$ cat src/rtl/rv_arb_pkg.sv
// Shared types and helpers for the three-way memory port arbiter.
package rv_arb_pkg;

  typedef enum logic [1:0] {
    IDLE  = 2'b00,
    ISSUE = 2'b01,
    WAIT  = 2'b10
  } arb_state_e;

  localparam logic [1:0] SEL_A = 2'b00;
  localparam logic [1:0] SEL_B = 2'b01;
  localparam logic [1:0] SEL_C = 2'b10;

  // Map a requester index (0=A, 1=B, 2=C) onto the downstream mux select.
  // Anything out of range falls back to C so 2'b11 is never produced.
  function automatic logic [1:0] idx_to_sel(input logic [1:0] idx);
    case (idx)
      2'd0:    return SEL_A;
      2'd1:    return SEL_B;
      default: return SEL_C;
    endcase
  endfunction

endpackage

$ cat src/rtl/rv_rr_pick3.sv
// Combinational round-robin picker for three requesters.
// Scans from (last+1) mod 3 upward with wrap and returns the first set bit.
module rv_rr_pick3
  import rv_arb_pkg::*;
(
  input  logic [2:0] req,
  input  logic [1:0] last,
  output logic [1:0] gnt_idx,
  output logic       any
);

  logic [1:0] start;

  // First requester after the previous winner, wrapping C back to A.
  always_comb begin
    start   = (last >= 2'd2) ? 2'd0 : last + 2'd1;
    gnt_idx = 2'd0;
    any     = 1'b0;
    for (int i = 0; i < 3; i++) begin
      int k;
      k = (int'(start) + i) % 3;
      if (!any && req[k]) begin
        any     = 1'b1;
        gnt_idx = 2'(k);
      end
    end
  end

endmodule

$ cat src/rtl/rv_mem_arb3.sv
// Round-robin arbiter sharing one memory port between fetch (A),
// load/store (B) and debug (C). One transaction at a time:
// IDLE -> ISSUE (mem_valid until mem_ready) -> WAIT (until mem_rsp_valid).
// Optional feature: define RV_ARB_TIMEOUT_EN to bound WAIT at
// TIMEOUT_CYCLES and return an error response on expiry.
module rv_mem_arb3
  import rv_arb_pkg::*;
#(
  parameter int XLEN           = 64,
  parameter int TIMEOUT_CYCLES = 256
) (
  input  logic       clk,
  input  logic       rst_n,
  input  logic [2:0] req_valid,
  input  logic [2:0] req_we,
  output logic [2:0] req_ready,
  output logic [1:0] mux_sel,
  output logic       mem_valid,
  input  logic       mem_ready,
  input  logic       mem_rsp_valid,
  output logic [2:0] rsp_valid,
  output logic       rsp_err,
  output logic       busy
);

  if (XLEN < 1) begin : g_bad_xlen
    $error("rv_mem_arb3: XLEN must be positive");
  end
  if (TIMEOUT_CYCLES < 1) begin : g_bad_timeout
    $error("rv_mem_arb3: TIMEOUT_CYCLES must be positive");
  end

  // Write enables only steer the external mux; reads and writes are
  // sequenced identically here.
  logic unused_req_we;
  assign unused_req_we = ^req_we;

  arb_state_e state_q, state_d;
  logic [1:0] grant_q, grant_d;
  logic [1:0] last_q, last_d;
  logic [1:0] sel_q, sel_d;
  logic [1:0] pick_idx;
  logic       pick_any;

`ifdef RV_ARB_TIMEOUT_EN
  localparam int CNT_W = $clog2(TIMEOUT_CYCLES + 1);
  logic [CNT_W-1:0] cnt_q, cnt_d;
`endif

  rv_rr_pick3 u_pick (
    .req     (req_valid),
    .last    (last_q),
    .gnt_idx (pick_idx),
    .any     (pick_any)
  );

  assign mux_sel = sel_q;
  assign busy    = (state_q != IDLE);

  // Next-state and handshake outputs; all pulses are combinational per state.
  always_comb begin
    state_d   = state_q;
    grant_d   = grant_q;
    last_d    = last_q;
    sel_d     = sel_q;
    mem_valid = 1'b0;
    req_ready = 3'b000;
    rsp_valid = 3'b000;
    rsp_err   = 1'b0;
`ifdef RV_ARB_TIMEOUT_EN
    cnt_d     = cnt_q;
`endif
    case (state_q)
      IDLE: begin
        if (pick_any) begin
          grant_d = pick_idx;
          sel_d   = idx_to_sel(pick_idx);
          state_d = ISSUE;
        end
      end
      ISSUE: begin
        mem_valid = 1'b1;
        if (mem_ready) begin
          req_ready = 3'b001 << grant_q;
          last_d    = grant_q;
          state_d   = WAIT;
`ifdef RV_ARB_TIMEOUT_EN
          cnt_d     = '0;
`endif
        end
      end
      WAIT: begin
        // A real response always beats a coincident timeout.
        if (mem_rsp_valid) begin
          rsp_valid = 3'b001 << grant_q;
          state_d   = IDLE;
        end
`ifdef RV_ARB_TIMEOUT_EN
        else if (cnt_q == CNT_W'(TIMEOUT_CYCLES)) begin
          rsp_valid = 3'b001 << grant_q;
          rsp_err   = 1'b1;
          state_d   = IDLE;
        end else begin
          cnt_d = cnt_q + 1'b1;
        end
`endif
      end
      default: state_d = IDLE;
    endcase
  end

  // State registers; reset leaves A with first priority and drops any
  // in-flight transaction.
  always_ff @(posedge clk or negedge rst_n) begin
    if (!rst_n) begin
      state_q <= IDLE;
      grant_q <= 2'd0;
      last_q  <= 2'd2;
      sel_q   <= SEL_A;
    end else begin
      state_q <= state_d;
      grant_q <= grant_d;
      last_q  <= last_d;
      sel_q   <= sel_d;
    end
  end

`ifdef RV_ARB_TIMEOUT_EN
  // WAIT-cycle counter for the response timeout.
  always_ff @(posedge clk or negedge rst_n) begin
    if (!rst_n) cnt_q <= '0;
    else        cnt_q <= cnt_d;
  end
`endif

endmodule

$ cat config.mk
export PLATFORM = asap7
export DESIGN_NAME = rv_mem_arb3
export DESIGN_NICKNAME = d
export VERILOG_FILES = /design/src/rtl/rv_arb_pkg.sv /design/src/rtl/rv_rr_pick3.sv /design/src/rtl/rv_mem_arb3.sv
export SDC_FILE = /design/constraint.sdc
export NUM_CORES = 1
export LEC_CHECK = 0
export ABC_AREA = 0
export BUFFER_PORTS_ARGS = -buffer_cell BUFx4_ASAP7_75t_R
export CORE_AREA = 1 1 5.1 5.3
export CORNER = TC
export CTS_CLUSTER_DIAMETER = 25
export DETAILED_ROUTE_END_ITERATION = 6
export DIE_AREA = 0 0 6.1 6.3
export PLACE_DENSITY_LB_ADDON = 0.25
export SYNTH_ARGS = -nofsm -noshare
export SYNTH_HDL_FRONTEND = slang
export SYNTH_SLANG_ARGS = --single-unit
$ cat constraint.sdc
# times in ps, capacitances in fF
create_clock -name clk -period 165 [get_ports clk]
set_input_delay 24.75 -clock clk [delete_from_list [all_inputs] [get_ports clk]]
set_output_delay 24.75 -clock clk [all_outputs]
set_load 2 [all_outputs]
$ cat asap7_excerpts/config.mk
# Excerpt of asap7/config.mk
# A value set with ?= is a default, which the design's own settings replace.
export DONT_USE_CELLS          = *x1p*_ASAP7* *xp*_ASAP7*
export DONT_USE_CELLS          += SDF* ICG*
export MIN_ROUTING_LAYER       ?= M2
export MIN_CLK_ROUTING_LAYER   ?= M4
export MAX_ROUTING_LAYER       ?= M7
$ cat asap7_excerpts/tech.lef
# Excerpt of asap7/lef/asap7_tech_1x_201209.lef
LAYER M1
  TYPE ROUTING ;
  DIRECTION VERTICAL ;
  PITCH 0.036 ;
  WIDTH 0.018 ;
END M1
LAYER M2
  TYPE ROUTING ;
  DIRECTION HORIZONTAL ;
  WIDTH 0.018 ;
  PITCH 0.045 0.036 ;
END M2
LAYER M3
  TYPE ROUTING ;
  DIRECTION VERTICAL ;
  PITCH 0.036 ;
  WIDTH 0.018 ;
END M3
LAYER M4
  TYPE ROUTING ;
  DIRECTION HORIZONTAL ;
  PITCH 0.048 ;
  WIDTH 0.024 ;
END M4
LAYER M5
  TYPE ROUTING ;
  DIRECTION VERTICAL ;
  PITCH 0.048 ;
  WIDTH 0.024 ;
END M5
LAYER M6
  TYPE ROUTING ;
  DIRECTION HORIZONTAL ;
  PITCH 0.064 ;
  WIDTH 0.032 ;
END M6
LAYER M7
  TYPE ROUTING ;
  DIRECTION VERTICAL ;
  PITCH 0.064 ;
  WIDTH 0.032 ;
  TYPE ROUTING ;
  DIRECTION VERTICAL ;
END M7
# Excerpt of asap7/lef/asap7sc7p5t_28_R_1x_220121a.lef
SITE asap7sc7p5t
  CLASS CORE ;
  SIZE 0.054 BY 0.270 ;
END asap7sc7p5t
$ cat asap7_excerpts/setRC.tcl
# Excerpt of asap7/setRC.tcl
# Resistance in kohm and capacitance in fF, per um of wire. Final timing uses extracted values instead.
set_layer_rc -layer M2 -resistance 4.62311E-02 -capacitance 1.84542E-01
set_layer_rc -layer M3 -resistance 3.63251E-02 -capacitance 1.53955E-01
set_layer_rc -layer M4 -resistance 2.03083E-02 -capacitance 1.89434E-01
set_layer_rc -layer M5 -resistance 1.93005E-02 -capacitance 1.71593E-01
set_layer_rc -layer M6 -resistance 1.18619E-02 -capacitance 1.76146E-01
set_layer_rc -layer M7 -resistance 1.25311E-02 -capacitance 1.47030E-01
set_wire_rc -signal -resistance 3.23151E-02 -capacitance 1.73323E-01
set_wire_rc -clock -resistance 5.13971E-02 -capacitance 1.44549E-01
$ cat asap7_excerpts/cells.lib
/* An excerpt, not the whole library; the values are those that the flow read. Cells: for some kinds
   of gate, the type with the most total area after synthesis (run 1). Some cells of the worst setup
   path after synthesis (run 1) are included. Delay tables are given for some arcs of that path. The
   other tables are samples, cut to their first index points. All files have the units and
   conditions of the first. Everything else is left out. */
/* asap7/lib/NLDM/asap7sc7p5t_AO_RVT_TT_nldm_211120.lib.gz */
library (asap7sc7p5t_AO_RVT_TT_nldm_211120) {
  delay_model : table_lookup;
  capacitive_load_unit (1,ff);
  leakage_power_unit : "1pW";
  time_unit : "1ps";
  voltage_unit : "1V";
  input_threshold_pct_fall : 50;
  input_threshold_pct_rise : 50;
  nom_temperature : 25;
  nom_voltage : 0.7;
  output_threshold_pct_fall : 50;
  output_threshold_pct_rise : 50;
  slew_lower_threshold_pct_fall : 10;
  slew_lower_threshold_pct_rise : 10;
  slew_upper_threshold_pct_fall : 90;
  slew_upper_threshold_pct_rise : 90;
  operating_conditions (PVT_0P7V_25C) {
    process : 1;
    temperature : 25;
    voltage : 0.7;
  }
  cell (AOI21x1_ASAP7_75t_R) {
    area : 0.11664;
    leakage_power () {
      value : 126.959;
    }
    pin (Y) {
      direction : output;
      function : "(!A1 * !B) + (!A2 * !B)";
      max_capacitance : 23.04;
    }
    pin (A1) {
      direction : input;
      capacitance : 1.11252;
    }
    pin (A2) {
      direction : input;
      capacitance : 0.963289;
    }
    pin (B) {
      direction : input;
      capacitance : 1.13437;
    }
  }
}
/* asap7/lib/NLDM/asap7sc7p5t_INVBUF_RVT_TT_nldm_220122.lib.gz */
library (asap7sc7p5t_INVBUF_RVT_TT_nldm_211120) {
  lu_table_template (delay_template_7x7_x1) {
    variable_1 : input_net_transition;
    variable_2 : total_output_net_capacitance;
  }
  cell (INVx1_ASAP7_75t_R) {
    area : 0.04374;
    leakage_power () {
      value : 51.1588;
    }
    pin (Y) {
      direction : output;
      function : "!A";
      max_capacitance : 46.08;
    }
    pin (A) {
      direction : input;
      capacitance : 0.619928;
    }
  }
  cell (INVx2_ASAP7_75t_R) {
    area : 0.05832;
    pin (Y) {
      direction : output;
      function : "!A";
      max_capacitance : 92.16;
      timing () {
        related_pin : "A";
        timing_sense : negative_unate;
        timing_type : combinational;
        cell_rise (delay_template_7x7_x1) {
          index_1 ("5, 10, 20, 40, 80, 160, 320");
          index_2 ("1.44, 2.88, 5.76, 11.52, 23.04, 46.08, 92.16");
          values ( \
            "6.49347, 9.41474, 15.2047, 26.5584, 49.3146, 94.8683, 185.85", \
            "8.27935, 11.1874, 16.9408, 28.3718, 51.0889, 96.5722, 187.521", \
            "11.0707, 14.8192, 20.7805, 32.1129, 54.7735, 100.292, 191.147", \
            "14.8689, 20.0835, 27.8112, 39.6002, 62.1793, 107.58, 198.812", \
            "20.0249, 27.2426, 38.1003, 53.869, 77.4781, 122.866, 213.88", \
            "27.0267, 36.9854, 52.263, 74.0819, 105.708, 153.744, 243.782", \
            "36.7686, 50.5268, 71.2707, 101.886, 145.512, 209.626, 305.512" \
          );
        }
      }
    }
    pin (A) {
      direction : input;
      capacitance : 1.19281;
    }
  }
}
/* asap7/lib/NLDM/asap7sc7p5t_OA_RVT_TT_nldm_211120.lib.gz */
library (asap7sc7p5t_OA_RVT_TT_nldm_211120) {
  cell (OA21x2_ASAP7_75t_R) {
    area : 0.10206;
    leakage_power () {
      value : 177.822;
    }
    pin (Y) {
      direction : output;
      function : "(A1 * B) + (A2 * B)";
      max_capacitance : 92.16;
    }
    pin (A1) {
      direction : input;
      capacitance : 0.554684;
    }
    pin (A2) {
      direction : input;
      capacitance : 0.584891;
    }
    pin (B) {
      direction : input;
      capacitance : 0.572654;
    }
  }
}
/* asap7/lib/NLDM/asap7sc7p5t_SEQ_RVT_TT_nldm_220123.lib */
library (asap7sc7p5t_SEQ_RVT_TT_nldm_220123) {
  power_lut_template (passive_power_template_7x1) {
    variable_1 : input_transition_time;
  }
  cell (DFFASRHQNx1_ASAP7_75t_R) {
    area : 0.37908;
    leakage_power () {
      value : 288.555;
    }
    pin (QN) {
      direction : output;
      function : "IQN";
      max_capacitance : 46.08;
    }
    pin (CLK) {
      direction : input;
      capacitance : 0.462899;
      internal_power () {
        when : "(!D * !RESETN * !SETN * !QN)";
        rise_power (passive_power_template_7x1) {
          index_1 ("5, 10, 20");
          values ( \
            "0.267014, 0.264108, 0.259228" \
          );
        }
      }
    }
    pin (D) {
      direction : input;
      capacitance : 0.561679;
    }
    pin (RESETN) {
      direction : input;
      capacitance : 0.73979;
    }
    pin (SETN) {
      direction : input;
      capacitance : 1.07945;
    }
    ff (IQN,IQNN) {
      clear : "!SETN";
      clocked_on : "CLK";
      next_state : "!D";
      preset : "!RESETN";
    }
  }
}
/* asap7/lib/NLDM/asap7sc7p5t_SIMPLE_RVT_TT_nldm_211120.lib.gz */
library (asap7sc7p5t_SIMPLE_RVT_TT_nldm_211120) {
  lu_table_template (delay_template_7x7_x1) {
    variable_1 : input_net_transition;
    variable_2 : total_output_net_capacitance;
  }
  power_lut_template (power_template_7x7_x1) {
    variable_1 : input_transition_time;
    variable_2 : total_output_net_capacitance;
  }
  cell (AND2x2_ASAP7_75t_R) {
    area : 0.08748;
    pin (Y) {
      direction : output;
      function : "(A * B)";
      max_capacitance : 92.16;
      timing () {
        related_pin : "B";
        timing_sense : positive_unate;
        timing_type : combinational;
        cell_rise (delay_template_7x7_x1) {
          index_1 ("5, 10, 20, 40, 80, 160, 320");
          index_2 ("1.44, 2.88, 5.76, 11.52, 23.04, 46.08, 92.16");
          values ( \
            "19.3874, 22.9997, 29.2926, 41.028, 63.9819, 109.645, 200.823", \
            "21.042, 24.6474, 30.9179, 42.684, 65.5665, 111.298, 202.421", \
            "24.0901, 27.6689, 33.958, 45.7099, 68.6626, 114.338, 205.529", \
            "29.1856, 32.8519, 39.2134, 50.9233, 73.883, 119.549, 210.757", \
            "35.9253, 39.6315, 46.0417, 57.8838, 80.9535, 126.654, 217.862", \
            "44.7857, 48.6958, 55.1477, 66.9493, 90.0904, 136.087, 227.247", \
            "55.5272, 59.9823, 66.7524, 78.5316, 101.355, 147.208, 238.648" \
          );
        }
      }
    }
    pin (A) {
      direction : input;
      capacitance : 0.483326;
    }
    pin (B) {
      direction : input;
      capacitance : 0.526322;
    }
  }
  cell (AND3x2_ASAP7_75t_R) {
    area : 0.10206;
    leakage_power () {
      value : 150.294;
    }
    pin (Y) {
      direction : output;
      function : "(A * B * C)";
      max_capacitance : 92.16;
      internal_power () {
        related_pin : "C";
        rise_power (power_template_7x7_x1) {
          index_1 ("5, 10");
          index_2 ("1.44, 2.88, 5.76");
          values ( \
            "0.167836, 0.173217, 0.181535", \
            "0.164573, 0.169987, 0.178252" \
          );
        }
      }
    }
    pin (A) {
      direction : input;
      capacitance : 0.590458;
    }
    pin (B) {
      direction : input;
      capacitance : 0.550805;
    }
    pin (C) {
      direction : input;
      capacitance : 0.584114;
    }
  }
}
Cells and area after synthesis (run 1), for the excerpt's cell types
{"cell_type": "DFFASRHQNx1", "count": 6, "total_area_um2": 2.274}
{"cell_type": "AND3x2", "count": 4, "total_area_um2": 0.408}
{"cell_type": "AOI21x1", "count": 3, "total_area_um2": 0.350}
{"cell_type": "AND2x2", "count": 3, "total_area_um2": 0.262}
{"cell_type": "OA21x2", "count": 2, "total_area_um2": 0.204}
{"cell_type": "INVx1", "count": 4, "total_area_um2": 0.175}
{"cell_type": "INVx2", "count": 1, "total_area_um2": 0.058}
{"cell_type": "other types (17)", "count": 21, "total_area_um2": 2.070}
{"cell_type": "total", "count": 44, "total_area_um2": 5.803}

Worst setup path after synthesis (run 1), arc by arc
Ideal clock, no wire load.
{"block": "synth_launch", "path_kind": "register to output", "launch_clock_arrival_ps": 0.0}
{"cell_type": "DFFASRHQNx1", "pins": "CLK -> QN", "edge_in_out": "rise -> fall", "input_slew_ps": 0.0, "output_load_fF": 4.36, "cell_delay_ps": 72.4}
{"cell_type": "INVx2", "pins": "A -> Y", "edge_in_out": "fall -> rise", "input_slew_ps": 47.6, "output_load_fF": 3.19, "cell_delay_ps": 22.3}
{"cell_type": "AND4x1", "pins": "B -> Y", "edge_in_out": "rise -> rise", "input_slew_ps": 25.7, "output_load_fF": 2.19, "cell_delay_ps": 40.3}
{"cell_type": "AND2x2", "pins": "B -> Y", "edge_in_out": "rise -> rise", "input_slew_ps": 27.4, "output_load_fF": 2.00, "cell_delay_ps": 27.4}
{"block": "synth_path_end", "t_arrival_ps": 162.4, "required_ps": 140.2, "slack_ps": -22.1}

==> flow_summary.ini, run 1 <==
[worst_hold_path]
hold_path.class = input pin to async pin

[finish]
fin_nets = 97
final_cell_area_um2 = 11.4
n_antenna_cell = 0
syn2layout_area_growth_pct = 96.0
utilization_pct = 69.3
drive_gt1_share_pct = 68.2

[critical_path]
slowest_delay_ps = 76
cp_slowest_cell = DFFASRHQNx1
critPathMaxFanout = 4
worstPathCellList = INVx3, AND3x4, AND3x4, BUFx6f
critPathCaptureType = output port
cpMostUsedCell = AND3x4
startpoint_type = register
worst-setup-path-type = register to output port
required_ps = 140
worst_ep_arrival_time_ps = 203

[sta]
post-route-period-util_pct = 138
hold_viol_final = 0
setup-violations-final = 16
max_slew_margin_pct = 83.6
setup_slack_ps = -62.5
finClkSkew_ps = 1.63
tightest_slew_ps = 52.6
rsz0062_at_grt = true
slew_violations = 0
post-route-min-period_ps = 227
max_freq_ghz = 4.40

[synth]
netlist_top_cells_count = DFFASRHQNx1 (6), AND3x2 (4), INVx1 (4), AND2x2 (3), AOI21x1 (3)
synth_flop_cell = DFFASRHQNx1
synth_cell_types = 24
async_flop_share_pct = 100
synth_area_um2 = 5.80
yosysTopAreaCell = DFFASRHQNx1
yosysWarnings = 1
synthCells = 44
yosysMostFrequentCell = DFFASRHQNx1
yosysTopAreaCellShare_pct = 39.2
ys_top_cells_by_area = DFFASRHQNx1 (39%), AND3x2 (7.0%), AOI21x1 (6.0%)
ys_seq_area_share_pct = 39.2
synth_seq_cells = 6
syn_area_per_cell_um2 = 0.132

[clock_tree]
clk_pin_slew_ps = 13
cts_sinks = 6
clk_latency_ps = 36
cts_buffer_depth = 2
cts_tree = done
root_buffer = BUFx2
cts_inserted_buffers = 3
cts_max_level = 1

[die]
dieArea_um2 = 38.4
die_h_um = 6.30
core-area_um2 = 16.4
rows = 15
io_pins = 21
die_w_um = 6.10
initial_core_util_pct = 35.4

[routing]
ant_nets = 0
vias = 561
first_iter_violations = 18
first_pass_iters = 2
wirelength_um = 157
route.m3.wl_um = 80
m2_length_um = 51
drc_errors = 0
post_drt_wl_per_cell_um = 1.37
viasPerCell = 4.88
wl_m4_um = 16

[run_status]
violations = negative setup slack
status = complete, but fails checks

[global_route]
grt_pass1_wl_um = 264
grt_overflow = 0
grt_util_all_layers_pct = 5.59
grt_max_degree = 7
grt_pass1_vias = 566

[power_and_ir_drop]
p_leak_uw = 0.0113
ir_drop_mv = 8.28
fin_total_pwr_uw = 432
power_density_nw_per_um2 = 37900

[run]
maxCapViolations = 0

[placement]
hpwl_um = 107
port_buffers = 16
pre_cts_slack_ps = -30.8
dpl_cell_area_um2 = 9.35
place.gp.congestion = 0.458
-- layer usage --
metal / track usage [%] / share of wire, %
M4: 2.29 / 10
M7: 0 / 0
M3: 11.3 / 51
M2: 10.7 / 32
M5: 2.94 / 5.1
M6: 0 / 0
-- registers in the layout, indices dropped and copies added (netlist names) --
name	flops
state_q	2
last_q	2
grant_q	2
-- power by group --
part           internal (µW)  leakage (µW)  switching, µW
logic                    187        0.0100            110
registers               71.9       0.00103           28.3
clock network           18.4      0.000205           15.1
total                    278        0.0113            154
-- cells by family (layout without fill, tap and decap cells) --
logic type | Yosys count | after routing | share of synthesized area, %
and+or+nand+nor | 19 | 19 | 32.9
AOI/OAI and AO/OA | 9 | 9 | 17.3
buffers and inverters | 8 | 44 | 9.05
DFF | 6 | 6 | 39.2
other | 2 | 7 | 1.51
-- worst max-delay path: cells and delay by family (launching register included) --
family	cells	cell delay, ps
AND/OR/NAND/NOR	2	58
flip-flops	1	76
buffers and inverters	2	32
-- cell usage in the layout (no fill, tap or decap), types with 3 or more instances in the layout --
master,Yosys,final
BUFx2,1,5
BUFx4,0,6
INVx2,1,4
DFFASRHQNx1,6,6
BUFx6f,1,13
AOI21x1,3,3
AND3x4,0,4
BUFx3,0,13
TIEHIx1,1,6
-- repair_timing --
action,CTS,global route
setup buffers,6,1
pin swaps,11,0
hold endpoints to repair,6,2
endpoints found under the setup margin,15,16
hold buffers,1,1
resized for setup,30,2
-- cell type report --
class	instances	area [µm²]
Tie cell	7	0.306
Clock buffer	3	0.219
Tap cell	30	0.875
Timing Repair Buffer	35	3.91
Fill cell	87	5.03
Inverter	6	0.350
Multi-Input combinational cell	28	3.44
Sequential cell	6	2.27
-- per-stage QoR --
stage / std cells / hold slack (ps) / TNS (ps)
2_1_floorplan: 49 / -1.92 / -74.6
3_3_place_gp: 103 / 25.0 / -260
3_5_place_dp: 103 / 25.1 / -279
4_1_cts: 113 / 1.06 / -604
5_1_grt: 115 / 17.5 / -731
6_report: 115 / 17.9 / -636
-- worst paths after layout --
kind	start	to	slack [ps]	cells past startpoint
setup / recovery	state_q[1]$_DFFE_PN0P_	rsp_valid[1]	-62	4
setup reg to reg	state_q[1]$_DFFE_PN0P_	grant_q[0]$_DFFE_PN0P_	-37	5
min in group clk	mem_rsp_valid	state_q[1]$_DFFE_PN0P_	25	3
max in group asynchronous	rst_n	last_q[1]$_DFFE_PN1P_	123	3
hold reg to reg	last_q[0]$_DFFE_PN0P_	last_q[0]$_DFFE_PN0P_	66	1
hold / removal	rst_n	grant_q[0]$_DFFE_PN0P_	18	3
No activity file was read; power rests on OpenSTA's default activity.
==> run 2: changes to the inputs <==
--- a/config.mk
+++ b/config.mk
@@ -7,11 +7,11 @@
 export LEC_CHECK = 0
 export ABC_AREA = 0
 export BUFFER_PORTS_ARGS = -buffer_cell BUFx4_ASAP7_75t_R
-export CORE_AREA = 1 1 5.1 5.3
+export CORE_AREA = 2 2 6.1 6.3
 export CORNER = TC
 export CTS_CLUSTER_DIAMETER = 25
 export DETAILED_ROUTE_END_ITERATION = 6
-export DIE_AREA = 0 0 6.1 6.3
+export DIE_AREA = 0 0 8.1 8.3
 export PLACE_DENSITY_LB_ADDON = 0.25
 export SYNTH_ARGS = -nofsm -noshare
 export SYNTH_HDL_FRONTEND = slang
==> run 2 against run 1 <==
Against the previous run: the run still ends with negative setup slack unresolved; global-route usage decreased by 2.2 points; combinational power grew 4%; worst setup slack lost 0.37 ps; flip-flop and latch count did not move; maximum frequency is 0.16% lower; clock skew rose by 0.72 ps; critical path depth stayed put; largest cell class unchanged.
==> flow_summary.ini, run 2 (synthesis results as in run 1) <==
[finish]
seqCellArea_um2 = 2.27
syn2layout_area_growth_pct = 97.5
n_fill_cell = 85
top_regs = grant_q: 2 flops, last_q: 2 flops, state_q: 2 flops
layout_commonest_cell = BUFx6f
n_antenna_cell = 0
fin_cells = 115
drive_gt1_share_pct = 68.2
fin_nets = 97
layout_common_cells = BUFx6f (16), BUFx3 (10)
multi_input_area_um2 = 3.41

[clock_tree]
cts_inserted_buffers = 3
cts_buffer_depth = 2
cts_max_level = 1
clk_pin_slew_ps = 14
clk_latency_ps = 36
root_buffer = BUFx2
cts_tree = done
cts_sinks = 6

[power_and_ir_drop]
power_frac_clock_pct = 7.7
ir_drop_mv = 8.90
power_density_nw_per_um2 = 38500
combPwrFrac_pct = 70.4
p_int_uw = 285
pwr-share-seq_pct = 22.0
p_leak_uw = 0.0112
power.switching_uw = 155
netSwitchingFraction_pct = 35.2

[routing]
first_pass_iters = 3
first_iter_violations = 12
viasPerCell = 4.83
vias = 556
wirelength_um = 172
post_drt_wl_per_cell_um = 1.50
ant_nets = 0
drc_errors = 0

[critical_path]
worst_ep_arrival_time_ps = 203
critPathMaxFanout = 3
r2r_cells = 6
worst-setup-path-type = register to output port
startpoint_type = register
critPathCaptureType = output port
r2r_start = state_q[0]$_DFFE_PN0P_
required_ps = 140
reg2reg_to = grant_q[0]$_DFFE_PN0P_
r2r_slack_ps = -42

[sta]
tightest_slew_ps = 49.7
setup-violations-final = 16
post-route-period-util_pct = 138
finClkSkew_ps = 2.35
setup_slack_ps = -62.8
slew_violations = 0
max_slew_margin_pct = 84.5
setup_tns_ps = -656
post-route-min-period_ps = 228
max_freq_ghz = 4.39
hold_viol_final = 0
rsz0062_at_grt = true

[placement]
dpl.cell_count = 101
place.gp.congestion = 0.501
hpwl_um = 128
port_buffers = 16

[run_status]
violations = negative setup slack
status = complete, but fails checks

[global_route]
grt_util_all_layers_pct = 3.40
grt_pass1_wl_um = 288
grt_pass1_vias = 586
grt_max_degree = 7
grt_overflow = 0

[run]
maxCapViolations = 0

[die]
initial_core_util_pct = 35.9
core-area_um2 = 16.2
dieArea_um2 = 67.2
io_pins = 21
die_h_um = 8.30
die_w_um = 8.10
rows = 15

[worst_hold_path]
hold_path.class = input pin to async pin
-- run 2: cell count changes in the layout (fill, tap and decap cells not counted) --
cell,change
INVx1,+1
AND3x4,-2
BUFx6f,+3
AND3x2,+2
AND5x1,-1
AND5x2,+1
INVx2,-1
BUFx4f,-1
BUFx2,+1
BUFx3,-3
-- run 2: worst max-delay path, stage by stage, from the launching register on --
cell         delay (ps)
DFFASRHQNx1          67
BUFx3                25
AND3x4               28
AND3x2               30
BUFx6f               17
-- run 2: worst max path at each step --
stage	from	end	slack (ps)	cells after the start
floorplan	state_q[0]$_DFFE_PN0P_	req_ready[0]	-22	3
global placement	state_q[1]$_DFFE_PN0P_	rsp_valid[0]	-31	4
detailed placement	state_q[1]$_DFFE_PN0P_	rsp_valid[2]	-32	4
CTS	state_q[0]$_DFFE_PN0P_	req_ready[0]	-63	4
global route	state_q[0]$_DFFE_PN0P_	req_ready[0]	-71	4
finish	state_q[0]$_DFFE_PN0P_	rsp_valid[2]	-63	4
-- run 2: routing by layer --
metal | up-vias | routed length [µm] | part of all wire [%] | GRT usage, %
M1 | 224 | - | - | -
M3 | 32 | 86 | 50 | 7.06
M4 | 14 | 14 | 8.1 | 1.56
M7 | - | 0 | 0 | 0
M2 | 286 | 59 | 34 | 6.19
M5 | 0 | 12 | 7.0 | 1.74
M6 | 0 | 0 | 0 | 0
-- run 2: through the flow --
step                      cell area (µm²)  util, %  setup WS (ps)  total power, µW  hold WS (ps)
after floorplan                      6.12        -          -22.1              221         -1.92
after global placement               9.11     56.3          -31.1              302          25.2
after detailed placement             9.11     56.3          -32.4              304          25.3
after CTS                            11.4     70.2          -63.4              431          15.2
after global routing                 11.5     70.8          -70.6              457          15.3
final                                11.5     70.8          -62.8              441          15.7
-- run 2: power by group through the flow --
stage	combinational [µW]	clock (µW)	sequential, µW
after floorplan	124	0	96.4
after global placement	201	0	101
after detailed placement	202	0	102
after CTS	300	34.4	96.9
after global routing	322	36.2	98.8
final	310	33.8	96.9
-- run 2: cell type report --
class                   instances  area share, %
clock buffers                   3           1.91
well taps                      30           7.63
inverters                       6           2.93
tie cells                       7           2.67
repair buffers                 35           35.2
flip-flops and latches          6           19.8
multi-input cells              28           29.8
-- run 2: timing repair --
action / CTS / global route
hold buffers: 3 / 0
hold endpoints to repair: 6 / 0
endpoints found under the setup margin: 15 / 16
pin swaps: 7 / 3
gates resized for setup: 32 / 2
gates cloned: 0 / 0
setup buffers: 7 / 2
==> run 3: changes to the inputs <==
--- a/config.mk
+++ b/config.mk
@@ -12,7 +12,9 @@
 export CTS_CLUSTER_DIAMETER = 25
 export DETAILED_ROUTE_END_ITERATION = 6
 export DIE_AREA = 0 0 8.1 8.3
+export GPL_TIMING_DRIVEN = 0
 export PLACE_DENSITY_LB_ADDON = 0.25
+export SETUP_SLACK_MARGIN = 15.0
 export SYNTH_ARGS = -nofsm -noshare
 export SYNTH_HDL_FRONTEND = slang
 export SYNTH_SLANG_ARGS = --single-unit
==> run 3 against run 2 <==
Against the previous run: the run still ends with negative setup slack unresolved; worst hold slack improved by 1.5 ps; non-clock buffer count decreased by 2; maximum frequency increased by 1.9%; sequential share of layout area grew 0.57 points; worst setup slack better by 4.3 ps; via count fell by 4.0%; clock skew fell by 0.68 ps; die area is the same; critical path type unchanged; largest power group unchanged.
==> flow_summary.ini, run 3 (synthesis results as in run 1) <==
[routing]
first_iter_violations = 5
wirelength_um = 157
vias = 534
viasPerCell = 4.73
drc_errors = 0
m2_length_um = 60
ant_nets = 0
route.m3.wl_um = 74
post_drt_wl_per_cell_um = 1.39
wl_m4_um = 13
first_pass_iters = 2

[clock_tree]
cts_sinks = 6
cts_max_level = 1
cts_tree = done
clk_pin_slew_ps = 13
clk_latency_ps = 36
root_buffer = BUFx2
cts_buffer_depth = 2
cts_inserted_buffers = 3

[sta]
tightest_slew_ps = 50.0
post-route-min-period_ps = 224
setup_slack_ps = -58.5
setup-violations-final = 16
max_slew_margin_pct = 84.4
finClkSkew_ps = 1.67
slew_violations = 0
post-route-period-util_pct = 135
hold_viol_final = 0
whs_ps = 17.2
max_freq_ghz = 4.47
rsz0062_at_grt = true

[finish]
drive_gt1_share_pct = 67.5
top_regs = grant_q: 2 flops, last_q: 2 flops, state_q: 2 flops
layout_common_cells = BUFx6f (13), BUFx3 (9), BUFx4 (7)
layout_commonest_cell = BUFx6f
multi_input_area_um2 = 3.38
syn2layout_area_growth_pct = 92.0
fin_nets = 95
n_antenna_cell = 0
seqCellArea_um2 = 2.27
n_fill_cell = 85
fin_cells = 113

[global_route]
grt_overflow = 0
grt_pass1_wl_um = 257
grt_pass1_vias = 540
grt_util_all_layers_pct = 3.17
grt_max_degree = 7

[run]
maxCapViolations = 0

[critical_path]
worst_ep_arrival_time_ps = 199
startpoint_type = register
required_ps = 140
r2r_slack_ps = -38
worst-setup-path-type = register to output port
reg2reg_to = grant_q[0]$_DFFE_PN0P_
worstPathCellList = BUFx3, AND3x4, AND3x4, BUFx6f
r2r_cells = 6
cp_slowest_cell = DFFASRHQNx1
cpMostUsedCell = AND3x4
critPathCaptureType = output port
slowest_delay_ps = 64
critPathMaxFanout = 3
r2r_start = state_q[0]$_DFFE_PN0P_

[die]
initial_core_util_pct = 35.9
die_h_um = 8.30
die_w_um = 8.10
core-area_um2 = 16.2
io_pins = 21
rows = 15
dieArea_um2 = 67.2

[power_and_ir_drop]
power_density_nw_per_um2 = 37500
ir_drop_mv = 8.95
p_leak_uw = 0.0109

[worst_hold_path]
hold_path.class = input pin to async pin

[placement]
dpl.cell_count = 95
hpwl_um = 119
place.gp.congestion = 0.479
port_buffers = 16

[run_status]
violations = negative setup slack
status = complete, but fails checks
## run 3: cell types whose count changed in the layout (fill, tap and decap cells not counted)
cell and change:
INVx1 -1, AND3x2 -2, BUFx4 +1, AND2x4 -1
AND2x2 +1, INVx2 +1, BUFx3 -1, AND3x4 +2
BUFx4f +1, AND5x2 -1, BUFx6f -3, AND5x1 +1
## run 3: repair_timing
item	in CTS	in global routing
pin swaps	11	2
gates resized for setup	27	3
endpoints found under the setup margin	15	16
setup buffers	12	1
hold endpoints to repair	6	2
hold buffers	1	1
## run 3: worst max path at each step
stage	to	slack, ps	start
4_1_cts	rsp_valid[1]	-60	state_q[1]$_DFFE_PN0P_
3_3_place_gp	req_ready[0]	-52	state_q[0]$_DFFE_PN0P_
2_1_floorplan	req_ready[0]	-22	state_q[0]$_DFFE_PN0P_
6_report	rsp_valid[0]	-59	state_q[0]$_DFFE_PN0P_
3_5_place_dp	req_ready[0]	-54	state_q[0]$_DFFE_PN0P_
5_1_grt	rsp_valid[0]	-65	state_q[0]$_DFFE_PN0P_
## run 3: critical path: cells and delay by family (launching register included)
family        cells  cell delay (ps)
buf+inv           2               45
simple gates      2               53
flops             1               64
## run 3: metal layers
layer	vias up	share of wire [%]	GRT usage [%]
M7	-	0	0
M4	13	8.3	1.44
M2	277	38	6.04
M1	220	-	-
M6	0	0	0
M3	24	47	6.04
M5	0	5.7	2.05
## run 3: where the power goes
| part | internal, µW | switching (µW) | total, µW |
|---|---|---|---|
| registers | 71.9 | 22.0 | 93.8 |
| clock network | 18.4 | 15.4 | 33.9 |
| logic | 177 | 113 | 290 |
## run 3: area by class of cell
type                    count  area share (%)
inverters                   6            3.14
flip-flops and latches      6            20.4
multi-input cells          28            30.4
tie cells                   7            2.75
repair buffers             31            31.5
plain buffers               2            1.96
clock buffers               3            1.96
well taps                  30            7.85
## run 3: metrics by stage
step	worst slack [ps]	power [µW]	util [%]	instance area, µm²	setup TNS, ps
detailed placement	-53.6	280	53.7	8.69	-274
global placement	-52.5	277	53.7	8.69	-254
finish	-58.5	418	68.8	11.1	-638
CTS	-60.0	407	67.2	10.9	-638
floorplan	-22.1	224	-	6.18	-73.4
global route	-65.0	434	68.8	11.1	-725
